===== src/rtl/arb_pkg.sv =====
// Shared types and helpers for the rr_arb8 round-robin arbiter.
package arb_pkg;

    localparam int N_REQ = 8;
    localparam int IDX_W = 3;

    typedef enum logic {
        IDLE = 1'b0,
        BUSY = 1'b1
    } state_e;

    // Input must be one-hot or zero; zero maps to index 0.
    function automatic logic [IDX_W-1:0] onehot_to_idx(input logic [N_REQ-1:0] oh);
        logic [IDX_W-1:0] idx;
        idx = '0;
        for (int unsigned i = 0; i < N_REQ; i++) begin
            if (oh[i]) idx = idx | IDX_W'(i);
        end
        return idx;
    endfunction

endpackage


===== src/rtl/rr_arb8_if.sv =====
// Request/grant bundle between the requesters (master) and rr_arb8 (slave).
interface rr_arb8_if;
    import arb_pkg::*;

    logic             en;
    logic [N_REQ-1:0] req;
    logic [N_REQ-1:0] gnt;
    logic [IDX_W-1:0] gnt_idx;
    logic             gnt_vld;
    logic             timeout;

    modport master (
        output en, req,
        input  gnt, gnt_idx, gnt_vld, timeout
    );

    modport slave (
        input  en, req,
        output gnt, gnt_idx, gnt_vld, timeout
    );

endinterface


===== src/rtl/rr_arb8_pick.sv =====
// rr_pick: first set request searching circularly upward from ptr.
module rr_pick
    import arb_pkg::*;
(
    input  logic [N_REQ-1:0] req,
    input  logic [IDX_W-1:0] ptr,
    output logic [N_REQ-1:0] pick_oh,
    output logic [IDX_W-1:0] pick_idx,
    output logic             pick_vld
);

    logic [2*N_REQ-1:0] req_dbl;
    logic [N_REQ-1:0]   rot;
    logic [N_REQ-1:0]   rot_oh;
    logic [2*N_REQ-1:0] oh_dbl;

    always_comb begin
        // Rotate so ptr lands on bit 0, isolate lowest set bit, rotate back.
        req_dbl  = {req, req} >> ptr;
        rot      = req_dbl[N_REQ-1:0];
        rot_oh   = rot & (~rot + N_REQ'(1));
        oh_dbl   = {rot_oh, rot_oh} << ptr;
        pick_oh  = oh_dbl[2*N_REQ-1:N_REQ];
        pick_idx = onehot_to_idx(pick_oh);
        pick_vld = |req;
    end

endmodule


===== src/rtl/rr_arb8.sv =====
// Round-robin arbiter for 8 requesters with grant hold until release.
// Optional hold limit with timeout pulse: define ARB_HOLD_LIMIT_EN.
module rr_arb8
    import arb_pkg::*;
#(
    parameter logic [IDX_W-1:0] PTR_INIT = 3'd0,
    parameter int               HOLD_MAX = 16
) (
    input logic        clk,
    input logic        rst,
    rr_arb8_if.slave   bus
);

    if (HOLD_MAX < 2 || HOLD_MAX > 255) begin : g_bad_hold_max
        $error("rr_arb8: HOLD_MAX must be within 2..255");
    end

    state_e           state_q, state_d;
    logic [IDX_W-1:0] ptr_q, ptr_d;
    logic [N_REQ-1:0] gnt_q, gnt_d;
    logic [IDX_W-1:0] gnt_idx_q, gnt_idx_d;
    logic             gnt_vld_q, gnt_vld_d;
    logic             grant_new;
    logic             revoke;

    logic [IDX_W-1:0] pick_ptr;
    logic [N_REQ-1:0] pick_oh;
    logic [IDX_W-1:0] pick_idx;
    logic             pick_vld;

    // While busy, the search starts just past the owner so a handoff sees the post-release ptr.
    assign pick_ptr = (state_q == BUSY) ? gnt_idx_q + 3'd1 : ptr_q;

    rr_pick u_pick (
        .req      (bus.req),
        .ptr      (pick_ptr),
        .pick_oh  (pick_oh),
        .pick_idx (pick_idx),
        .pick_vld (pick_vld)
    );

`ifdef ARB_HOLD_LIMIT_EN
    localparam logic [7:0] HOLD_LAST = 8'(HOLD_MAX - 1);

    logic [7:0] cnt_q, cnt_d;
    logic       timeout_q, timeout_d;

    assign revoke = (state_q == BUSY) && (cnt_q == HOLD_LAST);

    always_comb begin
        cnt_d     = '0;
        timeout_d = revoke && bus.req[gnt_idx_q];
        if (state_d == BUSY && !grant_new) cnt_d = cnt_q + 8'd1;
    end

    always_ff @(posedge clk) begin
        if (rst) begin
            cnt_q     <= '0;
            timeout_q <= 1'b0;
        end else begin
            cnt_q     <= cnt_d;
            timeout_q <= timeout_d;
        end
    end

    assign bus.timeout = timeout_q;
`else
    assign revoke      = 1'b0;
    assign bus.timeout = 1'b0;
`endif

    always_comb begin
        state_d   = state_q;
        ptr_d     = ptr_q;
        gnt_d     = gnt_q;
        gnt_idx_d = gnt_idx_q;
        gnt_vld_d = gnt_vld_q;
        grant_new = 1'b0;
        unique case (state_q)
            IDLE: begin
                gnt_d     = '0;
                gnt_idx_d = '0;
                gnt_vld_d = 1'b0;
                if (bus.en && pick_vld) begin
                    state_d   = BUSY;
                    gnt_d     = pick_oh;
                    gnt_idx_d = pick_idx;
                    gnt_vld_d = 1'b1;
                    grant_new = 1'b1;
                end
            end
            BUSY: begin
                if (!bus.req[gnt_idx_q] || revoke) begin
                    ptr_d = pick_ptr;
                    if (bus.en && pick_vld) begin
                        gnt_d     = pick_oh;
                        gnt_idx_d = pick_idx;
                        gnt_vld_d = 1'b1;
                        grant_new = 1'b1;
                    end else begin
                        state_d   = IDLE;
                        gnt_d     = '0;
                        gnt_idx_d = '0;
                        gnt_vld_d = 1'b0;
                    end
                end
            end
            default: state_d = IDLE;
        endcase
    end

    always_ff @(posedge clk) begin
        if (rst) begin
            state_q   <= IDLE;
            ptr_q     <= PTR_INIT;
            gnt_q     <= '0;
            gnt_idx_q <= '0;
            gnt_vld_q <= 1'b0;
        end else begin
            state_q   <= state_d;
            ptr_q     <= ptr_d;
            gnt_q     <= gnt_d;
            gnt_idx_q <= gnt_idx_d;
            gnt_vld_q <= gnt_vld_d;
        end
    end

    assign bus.gnt     = gnt_q;
    assign bus.gnt_idx = gnt_idx_q;
    assign bus.gnt_vld = gnt_vld_q;

endmodule


===== src/flat_wrapper.sv =====
// flat-port wrapper written by rule: the top's interface ports become plain ports
module rr_arb8_flat import arb_pkg::*;
#(
    parameter logic [IDX_W-1:0] PTR_INIT = 3'd0,
    parameter int               HOLD_MAX = 16
)
  (clk, rst, bus_en, bus_req, bus_gnt, bus_gnt_idx, bus_gnt_vld, bus_timeout);
  rr_arb8_if bus_i ();
  input logic clk;
  input logic rst;
  input wire logic [$bits(bus_i.en)-1:0] bus_en;
  input wire logic [$bits(bus_i.req)-1:0] bus_req;
  output wire logic [$bits(bus_i.gnt)-1:0] bus_gnt;
  output wire logic [$bits(bus_i.gnt_idx)-1:0] bus_gnt_idx;
  output wire logic [$bits(bus_i.gnt_vld)-1:0] bus_gnt_vld;
  output wire logic [$bits(bus_i.timeout)-1:0] bus_timeout;
  assign bus_i.en = bus_en;
  assign bus_i.req = bus_req;
  assign bus_gnt = bus_i.gnt;
  assign bus_gnt_idx = bus_i.gnt_idx;
  assign bus_gnt_vld = bus_i.gnt_vld;
  assign bus_timeout = bus_i.timeout;
  rr_arb8 #(.PTR_INIT(PTR_INIT), .HOLD_MAX(HOLD_MAX)) u_core (.clk(clk), .rst(rst), .bus(bus_i));
endmodule

===== config.mk =====
export PLATFORM = ihp-sg13g2
export DESIGN_NAME = rr_arb8_flat
export DESIGN_NICKNAME = d
export VERILOG_FILES = /design/src/rtl/arb_pkg.sv /design/src/rtl/rr_arb8_if.sv /design/src/rtl/rr_arb8_pick.sv /design/src/rtl/rr_arb8.sv /design/src/flat_wrapper.sv
export SDC_FILE = /design/constraint.sdc
export NUM_CORES = 1
export LEC_CHECK = 0
export ABC_CLOCK_PERIOD_IN_PS = 6550
export BUFFER_PORTS_ARGS = -buffer_cell sg13g2_buf_2
export CAP_MARGIN = 20
export CORE_MARGIN = 25
export CORE_UTILIZATION = 52
export CTS_CLUSTER_DIAMETER = 50
export DETAILED_ROUTE_END_ITERATION = 7
export PLACE_DENSITY = 0.72
export RECOVER_POWER = 50
export SETUP_SLACK_MARGIN = 0.1
export SYNTH_ARGS = -nofsm -noshare
export SYNTH_HDL_FRONTEND = slang
export SYNTH_SLANG_ARGS = --single-unit

===== constraint.sdc =====
create_clock -name clk -period 6.55 [get_ports clk]
set_clock_uncertainty 0.15 [all_clocks]
set_input_delay 1.31 -clock clk [delete_from_list [all_inputs] [get_ports clk]]
set_output_delay 1.31 -clock clk [all_outputs]
set_load 0.02 [all_outputs]

==> qor.yml, run 1 <==
critical_path:
  crit_type: "in -> reg"
  arrival_ns: 2.88
  startpoint: "bus_req[6]"
  required_ns: 6.44
  crit_fanout: 8
  crit-reg2reg-launch: "u_core.bus.gnt_idx[1]$_SDFFE_PP0P_"
  slowest_stage: "a221oi_1"
  cp_top_family: "compound AO/OA/AOI/OAI gates"
  r2r_slack_ns: 4.01
  worst_path_most_repeated_cell: "a221oi_1"
  crit_path_end_kind: "register"
  crit_buf_inv: 2
  cp_cell_sequence: "buf_1 -> buf_1 -> a22oi_1 -> a21oi_1 -> or4_1 -> a221oi_1 -> and4_1 -> a221oi_1 -> and4_1 -> a221oi_1"
  max_stage_delay_ns: 0.30
  cp-start-kind: "input port"
sta:
  setup-tns-final_ns: 0
  min_period_over_period: 0.456
  drv_fanout: 0
  finalSetupViolations: 0
  hold_viol: 0
  period_minus_slack_ns: 2.99
  tightestPinTransition_ns: 0.349
  timing.fmax_ghz: 0.334
  rsz0062_at_grt: "false"
  maxSlewHeadroom: 0.861
  drv_slew: 0
logic_synthesis:
  synth.area.mux_share: 0.168
  synth_comb_area_leader: "simple AND/OR/NAND/NOR gates"
  yosysTopAreaCell: "dfrbpq_1"
  synth_compound_area_frac: 0.200
  yosys.area_share.simple: 0.316
  synth_cells: 255
  synth-main-ff-cell: "dfrbpq_1"
  synth-seq-cells: 16
  synth_cell_types: 32
  yosysWarningCount: 1
  syn_avg_cell_area_um2: 12.9
  netlist.area_leader.share: 0.239
  ys_seq_area_frac: 0.239
  synth_area_um2: 3290
  synth-xor-area-share: 0.00884
  synth_area_leaders: "dfrbpq_1 (24%), mux2_1 (11%), nand2_1 (8.6%)"
routing:
  wl_metal3_um: 3180
  wl_um: 7310
  drc_errors: 0
  wl_metal2_um: 3660
  drt-initial-drc-count: 159
  wl_per_cell_um: 24.9
  vias: 1972
  viasPerCell: 6.73
  ant_nets: 0
  wl_metal4_um: 462
  firstDrtPassIters: 4
power_and_ir_drop:
  leakagePower_nw: 158
  ir_worst_vdd_mv: 0.846
  p_per_area_nw_per_um2: 91.1
global_routing:
  grt-ovfl-total: 0
  grt_usage: 0.0616
  antenna_found_initial: 0
  grt_max_degree: 9
  grt_pass1_wl_um: 11700
  grt_pass1_vias: 1914
floorplan:
  dieArea_um2: 16800
  die_x_um: 129
  rows: 20
  core_area_um2: 5950
  initial_core_util: 0.552
  die_h_um: 129
  tapCellCount: 0
  ios: 24
final_layout:
  area_growth_pct: 9.39
  nets: 306
  diodes: 0
  drive_above_1_share: 0.0546
  final_util: 0.604
clock_tree:
  cts_tree: "built"
  cts_buffers: 5
  htreeDepth: 2
  clock_sinks: 16
  clkTransAtPathRegs_ns: 0.04
  ctsResizeCount: 0
  ctsHoldBuffers: 0
  ctsLongestPathBuffers: 2
  clock-root-buffer: "buf_4"
  cts_setup_buffers: 0
  insertion_delay_ns: 0.18
job:
  drv_cap: 0
min_path:
  min_from: "u_core.bus.gnt[3]$_SDFFE_PP0P_"
  min_path_type: "reg -> reg"
placement:
  gp_congestion: 0.559
  dpl.hpwl_um: 5920
  port-buffer-count: 22
run_status:
  run_status: "completed"
[tightest hold or removal path, delay by kind of cell (launching register included)]
kind	cells	cell delay, ns
and+or+nand+nor	1	0.04
DFF	1	0.18
AOI/OAI and AO/OA	1	0.04
[kinds of logic after synthesis]
logic type	Yosys count
other cells	2
simple gates	119
xor+xnor	2
buf+inv	29
flops	16
mux	25
compound gates	62
[per-stage QoR]
step | setup WS [ns] | std cells | area [um2] | power [mW] | hold slack (ns)
2_1_floorplan | 3.63 | 270 | 3390 | 0.248 | 0.141
3_3_place_gp | 3.48 | 288 | 3550 | 0.278 | 0.121
3_5_place_dp | 3.42 | 288 | 3550 | 0.277 | 0.122
4_1_cts | 3.60 | 293 | 3620 | 0.328 | 0.137
5_1_grt | 3.45 | 293 | 3590 | 0.346 | 0.154
6_report | 3.56 | 293 | 3590 | 0.327 | 0.132
[cells in the final DEF, fill, tap and decap left out, drive strengths merged, types with 2 or more instances in the layout]
cell	instances
nand2	39
nor2b	3
nand2b	5
or3	3
nand3b	4
nand4	3
and2	9
nor3	5
a22oi	13
nor2	27
tiehi	16
a21oi	18
a221oi	8
nor4	2
and4	2
nand3	12
o21ai	17
and3	2
inv	12
dfrbpq	16
a21o	6
buf	40
or4	3
mux2	20
mux4	5
[worst paths after layout]
kind / endpoint / cells past startpoint
max: u_core.bus.gnt_idx[2]$_SDFFE_PP0P_ / 10
min: u_core.bus.gnt[3]$_SDFFE_PP0P_ / 2
max reg2reg: u_core.bus.gnt_idx[2]$_SDFFE_PP0P_ / 10
min reg2reg: u_core.bus.gnt[3]$_SDFFE_PP0P_ / 2
[Yosys cell counts (all sizes together) (4+ instances only)]
cell     n
a221oi   8
inv     12
nor2    27
and2     9
mux4     5
buf     17
nand3   12
nand2b   5
a21oi   18
dfrbpq  16
a21o     6
nand3b   4
nor3     5
o21ai   17
mux2    20
a22oi   13
nand2   39
[registers in the layout (all words and copies together), names as in the netlist]
name and flops:
u_core.state_q 1, u_core.ptr_q 3, u_core.bus.gnt_vld 1, u_core.bus.gnt_idx 3
u_core.bus.gnt 8
[area by class of cell]
| cell class | instances | area [um2] |
|---|---|---|
| Clock buffer | 5 | 72.6 |
| Timing Repair Buffer | 35 | 270 |
| Tie cell | 17 | 123 |
| Fill cell | 352 | 2360 |
| Inverter | 12 | 65.3 |
| Multi-Input combinational cell | 208 | 2280 |
| Sequential cell | 16 | 784 |
[power by group]
group	switching, mW	internal [mW]
logic	0.0778	0.0531
registers	0.00464	0.142
clock network	0.0216	0.0279
[per-layer routing]
metal	global-route usage	vias to the layer above	part of all wire
Metal4	0.00142	2	0.063
Metal5	0	-	0.00082
Metal3	0.0970	103	0.44
Metal1	-	992	-
Metal2	0.155	875	0.50
No activity file was read; power rests on OpenSTA's default activity.
==> run 2, diff against run 1 <==
--- a/config.mk
+++ b/config.mk
@@ -5,14 +5,14 @@
 export SDC_FILE = /design/constraint.sdc
 export NUM_CORES = 1
 export LEC_CHECK = 0
-export ABC_CLOCK_PERIOD_IN_PS = 6550
+export ABC_CLOCK_PERIOD_IN_PS = 2630
 export BUFFER_PORTS_ARGS = -buffer_cell sg13g2_buf_2
 export CAP_MARGIN = 20
 export CORE_MARGIN = 25
 export CORE_UTILIZATION = 52
 export CTS_CLUSTER_DIAMETER = 50
 export DETAILED_ROUTE_END_ITERATION = 7
-export PLACE_DENSITY = 0.72
+export PLACE_DENSITY = 0.75
 export RECOVER_POWER = 50
 export SETUP_SLACK_MARGIN = 0.1
 export SYNTH_ARGS = -nofsm -noshare
==> constraint.sdc (replaced) <==
create_clock -name clk -period 2.63 [get_ports clk]
set_clock_uncertainty 0.15 [all_clocks]
set_input_delay 0.526 -clock clk [delete_from_list [all_inputs] [get_ports clk]]
set_output_delay 0.526 -clock clk [all_outputs]
set_load 0.02 [all_outputs]
==> run 2 against run 1 <==
  * Count of clock-buffer cells in the layout unchanged
  * Cell count up 1.4%
  * Wire length up 2.7%
  * Worst setup slack worse by 3.2 ns
  * Critical endpoint unchanged
  * Register-to-register slack worse by 3.7 ns
  * Largest cell class unchanged
  * Via count up 1.8%
==> qor.yml, run 2 (synthesis results as in run 1) <==
sta:
  finalSetupViolations: 0
  drv_slew: 0
  drv_fanout: 0
  min_period_over_period: 0.878
  setup-tns-final_ns: 0
  timing.fmax_ghz: 0.433
  hold_viol: 0
  maxSlewHeadroom: 0.865
  rsz0062_at_grt: "false"
  tightestPinTransition_ns: 0.339
  period_minus_slack_ns: 2.31
final_layout:
  layout_commonest_cell: "nand2_1"
  fin_cells: 297
  nets: 310
  area_growth_pct: 10.4
  diodes: 0
  drive_above_1_share: 0.0606
  largest_reg_flops: 8
  fin_area_um2: 3630
  final_cell_mix: "nand2_1 (39), buf_1 (28), nor2_1 (27)"
  nFillCells: 350
run_status:
  run_status: "completed"
min_path:
  min_path_type: "reg -> reg"
  hold_path_end: "u_core.bus.gnt[2]$_SDFFE_PP0P_"
  min_from: "u_core.bus.gnt[2]$_SDFFE_PP0P_"
  holdPathStages: 2
routing:
  drt-initial-drc-count: 158
  wl_per_cell_um: 25.3
  drc_errors: 0
  wl_metal3_um: 3440
  wl_um: 7510
  wl_metal4_um: 340
  vias: 2008
  viasPerCell: 6.76
  ant_nets: 0
  wl_metal2_um: 3730
  firstDrtPassIters: 4
placement:
  dpl.hpwl_um: 6130
  dpl.cell_count: 289
  port-buffer-count: 22
  placed_area_um2: 3550
  gp_congestion: 0.512
clock_tree:
  ctsHoldBuffers: 0
  ctsLongestPathBuffers: 2
  cts_buffers: 5
  clock-root-buffer: "buf_4"
  insertion_delay_ns: 0.18
  cts_tree: "built"
  clock_sinks: 16
  clkTransAtPathRegs_ns: 0.03
  htreeDepth: 2
floorplan:
  initial_core_util: 0.552
  ios: 24
  core_area_um2: 5950
  die_h_um: 129
  tapCellCount: 0
  dieArea_um2: 16800
  rows: 20
  die_x_um: 129
global_routing:
  use_metal3: 0.101
  use_metal4: 0
  antenna_found_initial: 0
  grt_max_degree: 9
  grt.busiest_layer: "Metal2"
  grt_pass1_vias: 1890
  grt_pass1_wl_um: 11900
  use_metal2: 0.158
  grt_usage: 0.0629
  grt-ovfl-total: 0
power_and_ir_drop:
  ir_worst_vdd_mv: 1.75
  p_int_uw: 561
  leakagePower_nw: 157
  clock_power_share: 0.150
  power_switching_uw: 265
  swShare: 0.321
  p_comb_frac: 0.408
  pwr-share-seq: 0.442
  p_per_area_nw_per_um2: 228
critical_path:
  r2r_slack_ns: 0.32
  cp-start-kind: "register"
  r2r-end: "u_core.bus.gnt_idx[2]$_SDFFE_PP0P_"
  slowest_stage: "or4_1"
  crit_fanout: 8
  max_stage_delay_ns: 0.32
  worst_path_most_repeated_cell: "a221oi_1"
  rr_worst_depth: 10
  arrival_ns: 2.20
  crit_path_end_kind: "register"
  crit_type: "reg -> reg"
  crit-reg2reg-launch: "u_core.bus.gnt_idx[1]$_SDFFE_PP0P_"
  cp_cell_sequence: "buf_1 -> and2_1 -> mux2_1 -> and2_1 -> or4_1 -> a221oi_1 -> and4_1 -> a221oi_1 -> and4_1 -> a221oi_1"
  required_ns: 2.52
job:
  drv_cap: 0
run 2: cell types whose count changed in the layout (fill, tap and decap cells not counted):
cell	change
buf_1	+2
buf_2	+2
run 2: worst max path at each step:
stage | from | end | slack [ns] | cells after the start
floorplan | u_core.bus.gnt_idx[1]$_SDFFE_PP0P_ | u_core.bus.gnt_idx[2]$_SDFFE_PP0P_ | 0.39 | 11
global placement | bus_req[4] | u_core.bus.gnt_idx[2]$_SDFFE_PP0P_ | 0.33 | 10
detailed placement | u_core.bus.gnt_idx[0]$_SDFFE_PP0P_ | u_core.bus.gnt_idx[2]$_SDFFE_PP0P_ | 0.27 | 9
CTS | u_core.bus.gnt_idx[0]$_SDFFE_PP0P_ | u_core.bus.gnt_idx[2]$_SDFFE_PP0P_ | 0.26 | 9
global route | u_core.bus.gnt_idx[1]$_SDFFE_PP0P_ | u_core.bus.gnt_idx[2]$_SDFFE_PP0P_ | 0.11 | 10
finish | u_core.bus.gnt_idx[1]$_SDFFE_PP0P_ | u_core.bus.gnt_idx[2]$_SDFFE_PP0P_ | 0.32 | 10
run 2: through the flow:
stage / hold WS, ns / worst slack (ns) / util / total power [mW]
after CTS: 0.151 / 0.259 / 0.609 / 0.819
after floorplan: 0.141 / 0.388 / - / 0.618
after global routing: 0.165 / 0.114 / 0.609 / 0.871
after detailed placement: 0.141 / 0.274 / 0.597 / 0.695
final: 0.138 / 0.321 / 0.609 / 0.825
after global placement: 0.124 / 0.328 / 0.597 / 0.694
run 2: cell type report:
| type | instances | area [um2] | share of cell area |
|---|---|---|---|
| Tie cell | 17 | 123 | 0.0340 |
| Sequential cell | 16 | 784 | 0.216 |
| Clock buffer | 5 | 72.6 | 0.0200 |
| Inverter | 12 | 65.3 | 0.0180 |
| Multi-Input combinational cell | 208 | 2280 | 0.628 |
| Timing Repair Buffer | 39 | 303 | 0.0835 |
run 2: critical path: cells and delay by family, from the launching register on:
family | cells | cell delay (ns)
compound gates | 3 | 0.45
flops | 1 | 0.21
buf+inv | 1 | 0.15
mux | 1 | 0.23
simple gates | 5 | 0.98
run 2: per-layer routing:
metal / up-vias / part of all wire
Metal1: 998 / -
Metal2: 933 / 0.50
Metal3: 77 / 0.46
Metal4: 0 / 0.045
Metal5: - / 0
run 2: power groups by stage:
stage / clock (mW) / combinational (mW) / sequential, mW
floorplan: 0 / 0.246 / 0.372
global placement: 0 / 0.326 / 0.368
detailed placement: 0 / 0.327 / 0.368
CTS: 0.126 / 0.328 / 0.365
global route: 0.136 / 0.369 / 0.367
finish: 0.124 / 0.337 / 0.364
run 2: repair_timing:
action	4_1_cts	5_1_grt
setup endpoints to repair	0	2
hold endpoints to repair	0	0
gates resized for setup	0	0
setup buffers	0	3
==> run 3, diff against run 2 <==
--- a/config.mk
+++ b/config.mk
@@ -5,14 +5,14 @@
 export SDC_FILE = /design/constraint.sdc
 export NUM_CORES = 1
 export LEC_CHECK = 0
-export ABC_CLOCK_PERIOD_IN_PS = 2630
+export ABC_CLOCK_PERIOD_IN_PS = 2150
 export BUFFER_PORTS_ARGS = -buffer_cell sg13g2_buf_2
 export CAP_MARGIN = 20
 export CORE_MARGIN = 25
 export CORE_UTILIZATION = 52
 export CTS_CLUSTER_DIAMETER = 50
 export DETAILED_ROUTE_END_ITERATION = 7
-export PLACE_DENSITY = 0.75
+export PLACE_DENSITY = 0.72
 export RECOVER_POWER = 50
 export SETUP_SLACK_MARGIN = 0.1
 export SYNTH_ARGS = -nofsm -noshare
==> constraint.sdc (replaced) <==
create_clock -name clk -period 2.15 [get_ports clk]
set_clock_uncertainty 0.15 [all_clocks]
set_input_delay 0.43 -clock clk [delete_from_list [all_inputs] [get_ports clk]]
set_output_delay 0.43 -clock clk [all_outputs]
set_load 0.02 [all_outputs]
==> run 3 against run 2 <==
  * Total power rose by 32%
  * First-iteration DRC count rose by 67%
  * Via count rose by 9.2%
  * Non-clock buffer count rose by 40
  * Hold slack got worse by 0.0074 ns
  * Combinational power rose by 42%
  * Utilization rose by 6.6 points
  * Final area rose by 11%
  * Count of clock-buffer cells in the layout rose by 2
  * Highest routed layer unchanged
==> qor.yml, run 3 (synthesis results as in run 1) <==
run_status:
  run_status: "completed"
final_layout:
  largest_reg_flops: 8
  nets: 350
  final_util: 0.676
  layout_commonest_cell: "buf_1"
  diodes: 0
  area_growth_pct: 22.4
  final_cell_mix: "buf_1 (60), nand2_1 (38), nor2_1 (27)"
  drive_above_1_share: 0.115
clock_tree:
  htreeDepth: 2
  insertion_delay_ns: 0.18
  cts_buffers: 5
  cts_tree: "built"
  clock-root-buffer: "buf_4"
  ctsLongestPathBuffers: 2
  clock_sinks: 16
  clkTransAtPathRegs_ns: 0.04
placement:
  dpl.hpwl_um: 6400
  port-buffer-count: 22
  gp_congestion: 0.571
job:
  drv_cap: 0
critical_path:
  arrival_ns: 1.95
  max_stage_delay_ns: 0.26
  crit_fanout: 6
  r2r_slack_ns: 0.09
  required_ns: 2.05
  cp-start-kind: "register"
  slowest_stage: "a221oi_1"
  crit_path_end_kind: "register"
  cp_cell_sequence: "xnor2_1 -> buf_4 -> mux2_1 -> nand3_1 -> a221oi_1 -> buf_1 -> a21o_1 -> a22oi_1 -> mux2_1 -> nor2b_1 -> a221oi_1"
  cp_top_family: "compound AO/OA/AOI/OAI gates"
  crit_buf_inv: 2
  crit_type: "reg -> reg"
routing:
  vias: 2192
  wl_per_cell_um: 24.5
  drt-initial-drc-count: 264
  firstDrtPassIters: 4
  viasPerCell: 6.47
  wl_um: 8300
  drc_errors: 0
  ant_nets: 0
sta:
  maxSlewHeadroom: 0.898
  timing.fmax_ghz: 0.486
  hold_slack_ns: 0.130
  min_period_over_period: 0.957
  period_minus_slack_ns: 2.06
  drv_fanout: 0
  tightestPinTransition_ns: 0.255
  drv_slew: 0
  finalSetupViolations: 0
  rsz0062_at_grt: "true"
  hold_viol: 0
power_and_ir_drop:
  ir_worst_vdd_mv: 1.85
  pwr-share-seq: 0.410
  fin_total_pwr_mw: 1.09
  clock_power_share: 0.152
  p_int_uw: 741
  swShare: 0.321
  leakagePower_nw: 136
  p_per_area_nw_per_um2: 271
  power_switching_uw: 350
  p_comb_frac: 0.438
floorplan:
  die_x_um: 129
  ios: 24
  core_area_um2: 5950
  die_h_um: 129
  initial_core_util: 0.552
  dieArea_um2: 16800
  tapCellCount: 0
  rows: 20
global_routing:
  grt-ovfl-total: 0
  grt_pass1_wl_um: 12700
  antenna_found_initial: 0
  grt_usage: 0.0676
  grt_pass1_vias: 2065
  grt_max_degree: 9
min_path:
  min_path_type: "reg -> reg"
[run 3: cell count changes in the layout (fill, tap and decap cells not counted), moves of 3 or more]
cell / delta
buf_1: +32
dfrbpq_2: +3
mux2_2: +3
buf_4: +5
buf_2: +4
dfrbpq_1: -3
mux2_1: -3
[run 3: final cells by class]
class                           count  area [um2]
Clock buffer                        7        87.1
Fill cell                         338        1930
Inverter                           12        65.3
Multi-Input combinational cell    208        2300
Sequential cell                    16         789
Tie cell                           17         123
Timing Repair Buffer               79         653
[run 3: metal layers]
layer	wire [um]	track usage	part of all wire	vias up
Metal1	-	-	-	1084
Metal2	4150	0.179	0.50	998
Metal3	3510	0.101	0.42	110
Metal4	641	0.000284	0.077	0
Metal5	0	0	0	-
[run 3: tightest hold or removal path, cell delays in order (launching register included)]
cell	delay (ns)
dfrbpq_1	0.18
nand2_1	0.04
nand2_1	0.04
[run 3: through the flow]
step	TNS [ns]	worst slack [ns]	area, um2	cells
3_3_place_gp	0	0.0214	3720	310
5_1_grt	-0.0122	-0.0122	4020	339
4_1_cts	0	0.108	3810	317
6_report	0	0.0914	4020	339
2_1_floorplan	0	0.0302	3410	270
3_5_place_dp	0	0.0535	3720	310
[run 3: final timing paths]
path / from / endpoint / depth (start not counted)
hold reg to reg: u_core.bus.gnt[2]$_SDFFE_PP0P_ / u_core.bus.gnt[2]$_SDFFE_PP0P_ / 2
hold / removal: u_core.bus.gnt[2]$_SDFFE_PP0P_ / u_core.bus.gnt[2]$_SDFFE_PP0P_ / 2
setup / recovery: u_core.bus.gnt_idx[1]$_SDFFE_PP0P_ / u_core.bus.gnt_idx[2]$_SDFFE_PP0P_ / 11
setup reg to reg: u_core.bus.gnt_idx[1]$_SDFFE_PP0P_ / u_core.bus.gnt_idx[2]$_SDFFE_PP0P_ / 11
[run 3: repair_timing]
action                                  4_1_cts  5_1_grt
resized for setup                             1       20
endpoints found under the setup margin        3       10
hold buffers                                  0        0
setup buffers                                 0       22
pin swaps                                     1       17
[run 3: power by group through the flow]
stage / registers, mW / clock network (mW) / logic, mW
final: 0.448 / 0.166 / 0.478
after global routing: 0.450 / 0.183 / 0.519
after CTS: 0.449 / 0.171 / 0.424
after detailed placement: 0.453 / 0 / 0.421
after global placement: 0.453 / 0 / 0.423
after floorplan: 0.456 / 0 / 0.304
